### src/rtl/d8_fetch_pkg.sv
// Shared widths, opcode constants and fetch FSM encoding for the dumb8 fetch unit.
package d8_fetch_pkg;

    localparam int D8_ADDR_W  = 8;
    localparam int D8_INSTR_W = 16;
    localparam logic [7:0] D8_RESET_VEC = 8'h00;

    localparam logic [7:0] OP_JMP = 8'h09;
    localparam logic [7:0] OP_JZ  = 8'h0a;
    localparam logic [7:0] OP_HLT = 8'h0f;

    typedef enum logic [1:0] {
        ST_BOOT = 2'd0,
        ST_RUN  = 2'd1,
        ST_HALT = 2'd2
    } fetch_state_e;

    // Words held or owed to decode after this cycle's hand-off.
    function automatic logic [1:0] d8_occupancy(input logic ir_v, input logic sk_v,
                                                input logic req_v, input logic ir_rdy);
        return {1'b0, ir_v} + {1'b0, sk_v} + {1'b0, req_v} - {1'b0, ir_v & ir_rdy};
    endfunction

endpackage

### src/rtl/d8_fetch_if.sv
// Fetch-side bundle: jump/flush/halt controls, program memory port and decode hand-off.
interface d8_fetch_if
    import d8_fetch_pkg::*;
#(
    parameter int ADDR_W  = D8_ADDR_W,
    parameter int INSTR_W = D8_INSTR_W
) ();

    logic               load;
    logic [ADDR_W-1:0]  mem_addr;
    logic               li_di_rst;
    logic               halt;
    logic               imem_en;
    logic [ADDR_W-1:0]  imem_addr;
    logic [INSTR_W-1:0] imem_data;
    logic [INSTR_W-1:0] ir;
    logic [ADDR_W-1:0]  ir_pc;
    logic               ir_valid;
    logic               ir_ready;

    modport master (
        input  load, mem_addr, li_di_rst, halt, imem_data, ir_ready,
        output imem_en, imem_addr, ir, ir_pc, ir_valid
    );

    modport slave (
        output load, mem_addr, li_di_rst, halt, imem_data, ir_ready,
        input  imem_en, imem_addr, ir, ir_pc, ir_valid
    );

endinterface

### src/rtl/d8_fetch_skid.sv
// One-entry skid buffer holding a returned word and its address while decode stalls.
module d8_fetch_skid #(
    parameter int ADDR_W  = 8,
    parameter int INSTR_W = 16
) (
    input  logic               sys_clk,
    input  logic               sys_rst,
    input  logic               push,
    input  logic               pop,
    input  logic               clear,
    input  logic [INSTR_W-1:0] in_word,
    input  logic [ADDR_W-1:0]  in_pc,
    output logic [INSTR_W-1:0] out_word,
    output logic [ADDR_W-1:0]  out_pc,
    output logic               valid
);

    logic               valid_q, valid_d;
    logic [INSTR_W-1:0] word_q, word_d;
    logic [ADDR_W-1:0]  pc_q, pc_d;

    // Push wins over pop so a simultaneous drain-and-refill keeps the new word.
    always_comb begin
        valid_d = valid_q;
        word_d  = word_q;
        pc_d    = pc_q;
        if (clear) begin
            valid_d = 1'b0;
        end else if (push) begin
            valid_d = 1'b1;
            word_d  = in_word;
            pc_d    = in_pc;
        end else if (pop) begin
            valid_d = 1'b0;
        end
    end

    always_ff @(posedge sys_clk) begin
        if (!sys_rst) begin
            valid_q <= 1'b0;
            word_q  <= '0;
            pc_q    <= '0;
        end else begin
            valid_q <= valid_d;
            word_q  <= word_d;
            pc_q    <= pc_d;
        end
    end

    assign out_word = word_q;
    assign out_pc   = pc_q;
    assign valid    = valid_q;

endmodule

### src/rtl/d8_fetch.sv
// dumb8 instruction fetch: PC, boot/run/halt FSM, one outstanding memory read,
// ir register plus skid so decode back-pressure never loses a returning word.
module d8_fetch
    import d8_fetch_pkg::*;
#(
    parameter int ADDR_W  = D8_ADDR_W,
    parameter int INSTR_W = D8_INSTR_W,
    parameter logic [ADDR_W-1:0] RESET_VEC = ADDR_W'(D8_RESET_VEC)
) (
    input  logic        sys_clk,
    input  logic        sys_rst,
    d8_fetch_if.master  bus
);

    fetch_state_e       state_q, state_d;
    logic [ADDR_W-1:0]  pc_q, pc_d;
    logic               req_valid_q, req_valid_d;
    logic [ADDR_W-1:0]  req_pc_q, req_pc_d;
    logic               req_epoch_q, req_epoch_d;
    logic               epoch_q, epoch_d;
    logic [INSTR_W-1:0] ir_q, ir_d;
    logic [ADDR_W-1:0]  ir_pc_q, ir_pc_d;
    logic               ir_valid_q, ir_valid_d;

    logic               accept, flush, issue, fetch, ret, ir_free;
    logic [1:0]         occ;
    logic [ADDR_W-1:0]  fetch_addr;
    logic               sk_valid, sk_push, sk_pop;
    logic [INSTR_W-1:0] sk_word;
    logic [ADDR_W-1:0]  sk_pc;

    assign accept     = ir_valid_q & bus.ir_ready;
    assign flush      = bus.li_di_rst | bus.load;
    assign occ        = d8_occupancy(ir_valid_q, sk_valid, req_valid_q, bus.ir_ready);
    assign issue      = (state_q == ST_RUN) && (occ < 2'd2) && !bus.halt;
    assign fetch      = sys_rst & (issue | (bus.load & (state_q != ST_BOOT)));
    assign fetch_addr = bus.load ? bus.mem_addr : pc_q;

    // A returning word is kept only if no flush has happened since it was issued.
    assign ret     = req_valid_q & (req_epoch_q == epoch_q) & !flush;
    assign ir_free = !ir_valid_q | bus.ir_ready;
    assign sk_pop  = ir_free & sk_valid & !flush;
    assign sk_push = ret & (!ir_free | sk_valid);

    d8_fetch_skid #(
        .ADDR_W  (ADDR_W),
        .INSTR_W (INSTR_W)
    ) u_skid (
        .sys_clk  (sys_clk),
        .sys_rst  (sys_rst),
        .push     (sk_push),
        .pop      (sk_pop),
        .clear    (flush),
        .in_word  (bus.imem_data),
        .in_pc    (req_pc_q),
        .out_word (sk_word),
        .out_pc   (sk_pc),
        .valid    (sk_valid)
    );

    always_comb begin
        state_d = state_q;
        unique case (state_q)
            ST_BOOT: state_d = ST_RUN;
            ST_RUN:  if (bus.halt && !bus.load) state_d = ST_HALT;
            ST_HALT: if (bus.load) state_d = ST_RUN;
            default: state_d = ST_BOOT;
        endcase
    end

    always_comb begin
        pc_d        = fetch ? fetch_addr + ADDR_W'(1) : pc_q;
        epoch_d     = flush ? ~epoch_q : epoch_q;
        req_valid_d = fetch;
        req_pc_d    = fetch ? fetch_addr : req_pc_q;
        req_epoch_d = fetch ? epoch_d : req_epoch_q;

        ir_valid_d = ir_valid_q;
        ir_d       = ir_q;
        ir_pc_d    = ir_pc_q;
        // The skid is always older than the word coming back from memory.
        if (flush) begin
            ir_valid_d = 1'b0;
        end else if (ir_free) begin
            if (sk_valid) begin
                ir_valid_d = 1'b1;
                ir_d       = sk_word;
                ir_pc_d    = sk_pc;
            end else if (ret) begin
                ir_valid_d = 1'b1;
                ir_d       = bus.imem_data;
                ir_pc_d    = req_pc_q;
            end else begin
                ir_valid_d = 1'b0;
            end
        end
    end

    always_ff @(posedge sys_clk) begin
        if (!sys_rst) begin
            state_q     <= ST_BOOT;
            pc_q        <= RESET_VEC;
            req_valid_q <= 1'b0;
            req_pc_q    <= '0;
            req_epoch_q <= 1'b0;
            epoch_q     <= 1'b0;
            ir_q        <= '0;
            ir_pc_q     <= '0;
            ir_valid_q  <= 1'b0;
        end else begin
            state_q     <= state_d;
            pc_q        <= pc_d;
            req_valid_q <= req_valid_d;
            req_pc_q    <= req_pc_d;
            req_epoch_q <= req_epoch_d;
            epoch_q     <= epoch_d;
            ir_q        <= ir_d;
            ir_pc_q     <= ir_pc_d;
            ir_valid_q  <= ir_valid_d;
        end
    end

    assign bus.imem_en   = fetch;
    assign bus.imem_addr = fetch_addr;
    assign bus.ir        = ir_q;
    assign bus.ir_pc     = ir_pc_q;
    assign bus.ir_valid  = ir_valid_q;

    logic unused_accept;
    assign unused_accept = accept;

endmodule
### src/flat_wrapper.sv
// flat-port wrapper written by rule: the top's interface ports become plain ports
module d8_fetch_flat import d8_fetch_pkg::*;
#(
    parameter int ADDR_W  = D8_ADDR_W,
    parameter int INSTR_W = D8_INSTR_W,
    parameter logic [ADDR_W-1:0] RESET_VEC = ADDR_W'(D8_RESET_VEC)
)
  (sys_clk, sys_rst, bus_load, bus_mem_addr, bus_li_di_rst, bus_halt, bus_imem_data, bus_ir_ready, bus_imem_en, bus_imem_addr, bus_ir, bus_ir_pc, bus_ir_valid);
  d8_fetch_if #(.ADDR_W(ADDR_W), .INSTR_W(INSTR_W)) bus_i ();
  input  logic sys_clk;
  input  logic sys_rst;
  input wire logic [$bits(bus_i.load)-1:0] bus_load;
  input wire logic [$bits(bus_i.mem_addr)-1:0] bus_mem_addr;
  input wire logic [$bits(bus_i.li_di_rst)-1:0] bus_li_di_rst;
  input wire logic [$bits(bus_i.halt)-1:0] bus_halt;
  input wire logic [$bits(bus_i.imem_data)-1:0] bus_imem_data;
  input wire logic [$bits(bus_i.ir_ready)-1:0] bus_ir_ready;
  output wire logic [$bits(bus_i.imem_en)-1:0] bus_imem_en;
  output wire logic [$bits(bus_i.imem_addr)-1:0] bus_imem_addr;
  output wire logic [$bits(bus_i.ir)-1:0] bus_ir;
  output wire logic [$bits(bus_i.ir_pc)-1:0] bus_ir_pc;
  output wire logic [$bits(bus_i.ir_valid)-1:0] bus_ir_valid;
  assign bus_i.load = bus_load;
  assign bus_i.mem_addr = bus_mem_addr;
  assign bus_i.li_di_rst = bus_li_di_rst;
  assign bus_i.halt = bus_halt;
  assign bus_i.imem_data = bus_imem_data;
  assign bus_i.ir_ready = bus_ir_ready;
  assign bus_imem_en = bus_i.imem_en;
  assign bus_imem_addr = bus_i.imem_addr;
  assign bus_ir = bus_i.ir;
  assign bus_ir_pc = bus_i.ir_pc;
  assign bus_ir_valid = bus_i.ir_valid;
  d8_fetch #(.ADDR_W(ADDR_W), .INSTR_W(INSTR_W), .RESET_VEC(RESET_VEC)) u_core (.sys_clk(sys_clk), .sys_rst(sys_rst), .bus(bus_i));
endmodule
### config.mk
export PLATFORM = asap7
export DESIGN_NAME = d8_fetch_flat
export DESIGN_NICKNAME = d
export VERILOG_FILES = /design/src/rtl/d8_fetch_pkg.sv /design/src/rtl/d8_fetch_if.sv /design/src/rtl/d8_fetch_skid.sv /design/src/rtl/d8_fetch.sv /design/src/flat_wrapper.sv
export SDC_FILE = /design/constraint.sdc
export NUM_CORES = 1
export LEC_CHECK = 0
export BUFFER_PORTS_ARGS = -buffer_cell BUFx4_ASAP7_75t_R
export CAP_MARGIN = 40
export CELL_PAD_IN_SITES_DETAIL_PLACEMENT = 1
export CELL_PAD_IN_SITES_GLOBAL_PLACEMENT = 1
export CORE_UTILIZATION = 28
export CORNER = TC
export CTS_CLUSTER_SIZE = 8
export DETAILED_ROUTE_END_ITERATION = 6
export PLACE_DENSITY_LB_ADDON = 0.05
export SYNTH_ARGS = -nofsm -noshare
export SYNTH_HDL_FRONTEND = slang
export SYNTH_SLANG_ARGS = --single-unit
### constraint.sdc
# times in ps, capacitances in fF
create_clock -name sys_clk -period 298 [get_ports sys_clk]
set_input_delay 14.9 -clock sys_clk [delete_from_list [all_inputs] [get_ports sys_clk]]
set_output_delay 14.9 -clock sys_clk [all_outputs]
set_load 10 [all_outputs]
==> impl_metrics.env, run 1 <==
export IMPL_yosysWarnings=1
export IMPL_post_synth_top_count_cell="DFFHQNx1"
export IMPL_worstSkewPairLatency_ps=63
export IMPL_synth_area_um2=48.7
export IMPL_status="complete, no violations"
export IMPL_die_x_um=15.2
export IMPL_drt_initial_drc_count=55
export IMPL_cp_end_kind="output port"
export IMPL_synth_area_leader_cell="DFFHQNx1"
export IMPL_instances_no_fill=555
export IMPL_dr_pass1_iters=3
export IMPL_path_class="reg -> out"
export IMPL_p_total_uw=572
export IMPL_tightest_slew_ps=107
export IMPL_clk_pin_slew_ps=23
export IMPL_min_path_type="in -> reg"
export IMPL_dieArea_um2=230
export IMPL_coreArea_um2=170
export IMPL_rr_worst_depth=6
export IMPL_period_minus_slack_ps=284
export IMPL_drt_wl_total_um=968
export IMPL_portBuffers=63
export IMPL_finalClockSkew_ps=4.33
export IMPL_synth_ff_type="DFFHQNx1"
export IMPL_cp_max_fo=8
export IMPL_num_vias=3336
export IMPL_worstPathRequired_ps=283
export IMPL_synth_common_cells="DFFHQNx1, NAND2x1, INVx1"
export IMPL_drv_cap=0
export IMPL_p_leak_nw=58.0
export IMPL_timing_fmax_mhz=3520
export IMPL_cp_arrival_ps=269
export IMPL_avgViaCountPerCell=6.01
export IMPL_fin_nets=484
export IMPL_cts_buffer_depth=2
export IMPL_wl_m4_um=52
export IMPL_maxSlewViolCount=0
export IMPL_yosys_top_cells_area="DFFHQNx1, OA211x2, NAND2x1"
export IMPL_synth_async_reset_ratio_pct=0
export IMPL_start_util_pct=28.6
export IMPL_synth_cell_types=24
export IMPL_place_area_um2=56.2
export IMPL_syn_mean_instance_area_um2=0.130
export IMPL_synth_seq_cells=71
export IMPL_tns_ps=0
export IMPL_slew_headroom_pct=66.6
export IMPL_finalSetupViolCount=0
export IMPL_holdPathStages=4
export IMPL_die_h_um=15.2
export IMPL_synth_nets=403
export IMPL_htree_levels=3
export IMPL_synth_top_area_share_pct=42.6
export IMPL_cts_buffers=9
export IMPL_row_count=48
export IMPL_rsz0062_at_grt="false"
export IMPL_pin_count=64
export IMPL_drc=0
export IMPL_vdd_drop_max_mv=2.14
export IMPL_cts_tree="done"
export IMPL_clock_sinks=71
export IMPL_routedWlPerCell_um=1.74
export IMPL_power_density_nw_per_um2=9560
export IMPL_dp_cells=513
export IMPL_wl_m2_um=445
export IMPL_place_hpwl_um=662
export IMPL_ctsRootBufferMaster="BUFx4"
export IMPL_post_route_period_util_pct=95.2
export IMPL_grt_max_degree=47
export IMPL_grt_pass1_wl_mm=1.62
export IMPL_crit_path_start_kind="flip-flop"
export IMPL_drive_above_1_share_pct=42.0
export IMPL_ant_nets=0
export IMPL_synthCells=373
export IMPL_grt_pass1_vias=3386
export IMPL_fin_area_um2=59.9
export IMPL_hold_viol_final=0
export IMPL_ys_seq_area_share_pct=42.6
export IMPL_m3_length_um=427
export IMPL_synthToLayoutAreaGrowth_pct=23.1
export IMPL_globalplace_congestion=0.506
export IMPL_grt_usage_pct=5.49
export IMPL_gr_total_overflow=0
export IMPL_diodes=0
==> power by group <==
| part | switching, mW | leakage (nW) | internal, mW |
|---|---|---|---|
| Clock | 0.100 | 1.94 | 0.0896 |
| Sequential | 0.00566 | 15.7 | 0.291 |
| Combinational | 0.0463 | 40.4 | 0.0397 |
==> worst paths after layout <==
| path | from | endpoint | slack [ps] |
|---|---|---|---|
| worst max-delay path | u_core.u_skid.valid$_SDFFE_PP0P_ | bus_imem_en | 14 |
| worst max register to register | u_core.req_epoch_q$_SDFFE_PN0P_ | u_core.bus.ir_pc[3]$_SDFFE_PN0P_ | 19 |
| worst min register to register | u_core.pc_q[2]$_SDFFE_PN0P_ | u_core.pc_q[2]$_SDFFE_PN0P_ | 52 |
| worst min-delay path | bus_mem_addr[4] | u_core.req_pc_q[4]$_SDFFE_PN0P_ | 3 |
==> routing by layer <==
layer / share of wire, % / track usage [%]
M7: 0 / 0
M6: 0 / 0
M5: 4.4 / 2.44
M4: 5.4 / 1.93
M3: 44 / 9.90
M2: 46 / 12.7
==> final cells by class <==
class	count	area, um^2
Multi-Input combinational cell	222	22.9
Fill cell	992	110
Sequential cell	71	20.7
Clock buffer	14	1.50
Clock inverter	2	0.146
Timing Repair Buffer	100	9.67
Tap cell	96	2.80
Inverter	50	2.19
==> cell families after synthesis <==
family                   share of synthesized area (%)
AND/OR/NAND/NOR                                   19.6
flip-flops                                        42.6
buffers and inverters                             10.5
XOR/XNOR                                          2.64
AO/OA/AOI/OAI                                     24.4
adder cells (fa/ha/maj)                          0.270
==> metrics by stage <==
stage               hold WS, ps  setup WS, ps  utilization [%]
floorplan                  33.7          22.4                -
global placement           51.3          21.2             33.1
detailed placement         51.5          18.9             33.1
CTS                        1.17          3.21             35.1
global route              0.708         0.904             35.2
finish                     3.44          14.2             35.2
==> sequential cells by signal, summed over array words and instances, names as in the netlist <==
register	flops
u_core.bus.ir	16
u_core.bus.ir_pc	8
u_core.bus.ir_valid	1
u_core.epoch_q	1
u_core.pc_q	8
u_core.req_epoch_q	1
u_core.req_pc_q	8
u_core.req_valid_q	1
u_core.state_q	2
u_core.u_skid.out_pc	8
u_core.u_skid.out_word	16
u_core.u_skid.valid	1
==> cells in the final DEF, fill, tap and decap left out <==
master and count:
AND2x2 4, AO21x2 2, BUFx10 1, NAND3x1 1, NAND2x1 56, AO21x1 29, DFFHQNx2 1, DFFHQNx1 70
BUFx2 26, NOR2x1 28, AO22x1 2, AND4x1 1, BUFx3 7, XOR2x2 1, BUFx6f 6, XNOR2x2 7
OAI22x1 17, MAJx2 1, BUFx4f 2, OR4x1 2, NAND2x2 1, OA211x2 48, OA21x2 7, AND3x1 5
INVx3 2, INVx1 50, OR3x1 4, OR2x2 5, OAI21x1 1, BUFx4 72
==> critical path: stages (launching register included) <==
cell	delay [ps]
DFFHQNx2	65
BUFx6f	25
AO21x1	23
AO21x1	29
NAND2x2	16
INVx1	11
BUFx4	36
==> repair_timing <==
action / in CTS / in global routing
endpoints found under the setup margin: 0 / 1
gates resized for setup: 0 / 2
setup buffers: 0 / 2
hold endpoints to repair: 23 / 0
hold buffers: 24 / 0
(Power assumes the default switching activity.)
==> run 2, diff against run 1 <==
Settings changed: CORE_ASPECT_RATIO from default to 0.6, CORE_UTILIZATION 28 to 45.
==> run 2 against run 1 <==
  * Highest routed layer unchanged
  * Clock power increased by 33%
  * Flip-flop and latch count unchanged
  * First-iteration DRC count increased by 20%
  * Final cell count decreased by 7.2%
  * Routed wire length decreased by 3.8%
==> impl_metrics.env, run 2 (synthesis results as in run 1) <==
export IMPL_drive_above_1_share_pct=42.0
export IMPL_status="complete, no violations"
export IMPL_worstSkewPairLatency_ps=63
export IMPL_grt_pass1_wl_mm=1.54
export IMPL_cp_end_kind="output port"
export IMPL_tightest_slew_ps=112
export IMPL_wl_m4_um=63
export IMPL_wl_m2_um=419
export IMPL_drc=0
export IMPL_globalplace_congestion=0.526
export IMPL_drv_cap=0
export IMPL_routedWlPerCell_um=1.81
export IMPL_dieArea_um2=155
export IMPL_start_util_pct=46.4
export IMPL_slew_headroom_pct=65.1
export IMPL_tns_ps=0
export IMPL_cp_arrival_ps=274
export IMPL_pin_count=64
export IMPL_whs_ps=3.18
export IMPL_fin_nets=482
export IMPL_worstPathRequired_ps=283
export IMPL_min_path_type="in -> reg"
export IMPL_vdd_drop_max_mv=3.74
export IMPL_synthToLayoutAreaGrowth_pct=21.9
export IMPL_grt_max_degree=55
export IMPL_place_ws_ps=22.1
export IMPL_crit_path_start_kind="flip-flop"
export IMPL_hold_viol_final=0
export IMPL_drt_wl_total_um=931
export IMPL_gr_total_overflow=0
export IMPL_fillCellCount=750
export IMPL_multi_input_area_um2=22.9
export IMPL_clk_pin_slew_ps=24
export IMPL_finalSetupViolCount=0
export IMPL_htree_levels=3
export IMPL_portBuffers=63
export IMPL_period_minus_slack_ps=289
export IMPL_critPathMaxStageDelay_ps=65
export IMPL_crit_buf_inv=2
export IMPL_row_count=29
export IMPL_dr_pass1_iters=3
export IMPL_cts_buffers=9
export IMPL_rsz0062_at_grt="false"
export IMPL_ant_nets=0
export IMPL_maxSlewViolCount=0
export IMPL_coreArea_um2=105
export IMPL_finalClockSkew_ps=3.87
export IMPL_grt_usage_pct=7.63
export IMPL_cp_top_family="flip-flops"
export IMPL_cp_max_fo=3
export IMPL_cts_buffer_depth=2
export IMPL_path_class="reg -> out"
export IMPL_num_vias=3425
export IMPL_fin_ws_ps=9.37
export IMPL_ctsRootBufferMaster="BUFx4"
export IMPL_timing_fmax_mhz=3460
export IMPL_p_leak_nw=59.1
export IMPL_cpMaxStageDelayCell="DFFHQNx2"
export IMPL_grt_pass1_vias=3336
export IMPL_clock_sinks=71
export IMPL_drt_initial_drc_count=66
export IMPL_mostFrequentLayoutCells="BUFx4, DFFHQNx1, NAND2x1, INVx1, OA211x2"
export IMPL_avgViaCountPerCell=6.65
export IMPL_place_hpwl_um=655
export IMPL_cts_tree="done"
export IMPL_final_common_cell="BUFx4"
export IMPL_regArea_um2=20.7
export IMPL_power_density_nw_per_um2=10700
export IMPL_cp_cell_sequence="OR3x1 > AND4x1 > AO21x2 > NAND2x2 > INVx1 > BUFx4"
export IMPL_post_route_period_util_pct=96.9
export IMPL_m3_length_um=413
export IMPL_diodes=0
export IMPL_die_h_um=10.1
export IMPL_die_x_um=15.4
## run 2: changes by cell type in the layout (fill, tap and decap cells not counted)
| cell | before | now |
|---|---|---|
| BUFx2 | 26 | 21 |
| BUFx24 | 0 | 2 |
| BUFx3 | 7 | 9 |
| AO21x1 | 29 | 28 |
| AO21x2 | 2 | 3 |
| BUFx6f | 6 | 5 |
## run 2: final timing paths
| kind | start | cells past startpoint | slack [ps] | endpoint |
|---|---|---|---|---|
| max | u_core.u_skid.valid$_SDFFE_PP0P_ | 6 | 9 | bus_imem_en |
| min | bus_mem_addr[2] | 4 | 3 | u_core.req_pc_q[2]$_SDFFE_PN0P_ |
| max reg2reg | u_core.epoch_q$_SDFF_PN0_ | 6 | 23 | u_core.u_skid.out_word[2]$_SDFFE_PN0P_ |
| min reg2reg | u_core.pc_q[4]$_SDFFE_PN0P_ | 1 | 52 | u_core.pc_q[4]$_SDFFE_PN0P_ |
## run 2: where the power goes
part / total [mW] / switching (mW) / leakage, nW / internal, mW
logic: 0.0864 / 0.0469 / 40.2 / 0.0395
registers: 0.296 / 0.00569 / 15.7 / 0.291
clock network: 0.253 / 0.104 / 3.24 / 0.150
total: 0.636 / 0.156 / 59.1 / 0.480
## run 2: layout make-up
cell class / instances / area share, %
Clock buffer: 14 / 3.76
Clock inverter: 2 / 0.246
Inverter: 50 / 3.69
Multi-Input combinational cell: 222 / 38.6
Sequential cell: 71 / 34.9
Tap cell: 58 / 2.85
Timing Repair Buffer: 98 / 16.0
## run 2: tightest hold or removal path: stages
cell and delay (ps):
BUFx4 22, NAND2x1 11, AND2x2 24, OAI22x1 9
## run 2: metal layers
metal | vias to the layer above | share of wire (%) | global-route usage (%)
M1 | 1390 | - | -
M2 | 1842 | 45 | 17.9
M3 | 146 | 44 | 13.7
M4 | 47 | 6.8 | 3.31
M5 | 0 | 3.9 | 2.42
M6 | 0 | 0 | 0
M7 | - | 0 | 0
## run 2: per-stage QoR
| step | instances | util, % | area [um^2] | total power, mW |
|---|---|---|---|---|
| 2_1_floorplan | 373 | - | 48.7 | 0.370 |
| 6_report | 515 | 56.6 | 59.3 | 0.636 |
| 5_1_grt | 515 | 56.6 | 59.3 | 0.651 |
| 3_3_place_gp | 474 | 52.5 | 55.1 | 0.389 |
| 4_1_cts | 513 | 56.4 | 59.2 | 0.639 |
| 3_5_place_dp | 474 | 52.5 | 55.1 | 0.390 |
## run 2: what timing repair did
action,in CTS,in global routing
setup buffers,2,2
pin swaps,0,1
hold buffers,21,0
gates resized for setup,1,0
hold endpoints to repair,22,0
setup endpoints to repair,1,1
==> run 3, diff against run 2 <==
==> constraint.sdc (replaced) <==
# times in ps, capacitances in fF
create_clock -name sys_clk -period 298 [get_ports sys_clk]
set_input_delay 0 -clock sys_clk [delete_from_list [all_inputs] [get_ports sys_clk]]
set_output_delay 0 -clock sys_clk [all_outputs]
set_load 10 [all_outputs]
==> run 3 against run 2 <==
  * Sequential power about the same
  * Via count up 3.2%
  * Sequential share of layout area down 0.89 points
  * Non-clock buffer count rose by 26
  * Total power shrank 3.1%
  * First-iteration DRC count up 14%
  * Setup slack improved by 6.7 ps
  * Die area is the same
  * Largest cell class unchanged
  * Largest power group unchanged
==> impl_metrics.env, run 3 (synthesis results as in run 1) <==
export IMPL_pin_count=64
export IMPL_htree_levels=3
export IMPL_crit_start="u_core.bus.ir_valid$_SDFFE_PP0P_"
export IMPL_cp_max_fo=5
export IMPL_die_x_um=15.4
export IMPL_min_path_type="in -> reg"
export IMPL_drc=0
export IMPL_status="complete, no violations"
export IMPL_cp_end_kind="output port"
export IMPL_ant_nets=0
export IMPL_timing_fmax_mhz=3550
export IMPL_cts_buffer_depth=2
export IMPL_grt_usage_pct=7.90
export IMPL_seq_power_share_pct=48.1
export IMPL_hold_start="bus_mem_addr[2]"
export IMPL_final_common_cell="BUFx4"
export IMPL_swShare_pct=25.3
export IMPL_grt_pass1_wl_mm=1.60
export IMPL_utilization_pct=58.1
export IMPL_die_h_um=10.1
export IMPL_synthToLayoutAreaGrowth_pct=25.1
export IMPL_period_minus_slack_ps=282
export IMPL_fillCellCount=781
export IMPL_fin_ws_ps=16.1
export IMPL_row_count=29
export IMPL_coreArea_um2=105
export IMPL_cts_tree="done"
export IMPL_path_class="reg -> out"
export IMPL_hold_viol_final=0
export IMPL_crit_path_start_kind="flip-flop"
export IMPL_power_internal_uw=460
export IMPL_drt_wl_total_um=943
export IMPL_mostFrequentLayoutCells="BUFx4, DFFHQNx1, NAND2x1, INVx1, BUFx2"
export IMPL_worstPathRequired_ps=298
export IMPL_maxSlewViolCount=0
export IMPL_rr_worst_depth=6
export IMPL_clk_pin_slew_ps=23
export IMPL_routedWlPerCell_um=1.74
export IMPL_place_area_um2=55.0
export IMPL_diodes=0
export IMPL_ctsRootBufferMaster="BUFx4"
export IMPL_grt_pass1_vias=3537
export IMPL_fin_nets=508
export IMPL_comb_power_share_pct=15.0
export IMPL_rsz0062_at_grt="false"
export IMPL_crit_end="bus_imem_en"
export IMPL_slew_headroom_pct=62.5
export IMPL_dieArea_um2=155
export IMPL_clock_sinks=71
export IMPL_drv_cap=0
export IMPL_grt_max_degree=55
export IMPL_place_ws_ps=23.2
export IMPL_tns_ps=0
export IMPL_finalSetupViolCount=0
export IMPL_dr_pass1_iters=4
export IMPL_fin_area_um2=60.9
export IMPL_portBuffers=63
export IMPL_finalClockSkew_ps=3.77
export IMPL_post_route_period_util_pct=94.6
export IMPL_worstSkewPairLatency_ps=63
export IMPL_dp_cells=473
export IMPL_cts_buffers=9
export IMPL_num_vias=3535
export IMPL_power_density_nw_per_um2=10100
export IMPL_drt_initial_drc_count=75
export IMPL_r2r_start="u_core.req_epoch_q$_SDFFE_PN0P_"
export IMPL_p_clk_share_pct=36.9
export IMPL_cp_arrival_ps=282
export IMPL_r2r_end="u_core.u_skid.out_word[10]$_SDFFE_PN0P_"
export IMPL_p_switching_uw=156
export IMPL_rrSetupSlack_ps=18
export IMPL_tightest_slew_ps=120
export IMPL_globalplace_congestion=0.528
export IMPL_p_leak_nw=60.1
export IMPL_p_total_uw=617
export IMPL_start_util_pct=46.4
export IMPL_instances_no_fill=541
export IMPL_vdd_drop_max_mv=3.46
export IMPL_avgViaCountPerCell=6.53
export IMPL_gr_total_overflow=0
export IMPL_place_hpwl_um=615
export IMPL_whs_ps=3.96
export IMPL_drive_above_1_share_pct=44.9
==> run 3: metal layers <==
| metal | up-vias | track usage [%] | wire length, um |
|---|---|---|---|
| M6 | 0 | 0 | 0 |
| M7 | - | 0 | 0 |
| M3 | 133 | 14.5 | 418 |
| M1 | 1442 | - | - |
| M2 | 1914 | 17.8 | 416 |
| M4 | 46 | 3.31 | 60 |
| M5 | 0 | 2.97 | 48 |
==> run 3: area by class of cell <==
class	count	area, um^2	share of cell area [%]
inverter	50	2.19	3.59
clock inverter	3	0.219	0.359
clock buffer	13	1.88	3.09
multi-input combinational	222	22.9	37.5
sequential	71	20.7	34.0
tap	58	1.69	2.78
timing repair buffer	124	11.3	18.6
==> run 3: worst min path at each step <==
stage          depth (start not counted)                                to
5_1_grt                                5   u_core.req_pc_q[6]$_SDFFE_PN0P_
6_report                               5   u_core.req_pc_q[2]$_SDFFE_PN0P_
2_1_floorplan                          2  u_core.bus.ir_valid$_SDFFE_PP0P_
4_1_cts                                5   u_core.req_pc_q[7]$_SDFFE_PN0P_
3_5_place_dp                           3  u_core.u_skid.valid$_SDFFE_PP0P_
3_3_place_gp                           3  u_core.u_skid.valid$_SDFFE_PP0P_
==> run 3: critical path, cell delays in order, from the launching register on <==
cell,delay (ps)
DFFHQNx1,59
OR2x2,36
AO21x1,24
AO21x1,30
NAND2x2,19
INVx1,12
BUFx4,37
==> run 3: what timing repair did <==
item	in CTS	in global routing
hold buffers	49	1
resized for setup	0	0
hold endpoints to repair	48	1
setup buffers	1	1
endpoints found under the setup margin	1	1
pin swaps	0	0
==> run 3: power by group through the flow <==
stage / clock [mW] / sequential, mW / combinational [mW]
3_3_place_gp: 0 / 0.308 / 0.0806
6_report: 0.228 / 0.296 / 0.0923
5_1_grt: 0.240 / 0.297 / 0.0964
4_1_cts: 0.231 / 0.297 / 0.0923
2_1_floorplan: 0 / 0.308 / 0.0618
3_5_place_dp: 0 / 0.309 / 0.0810
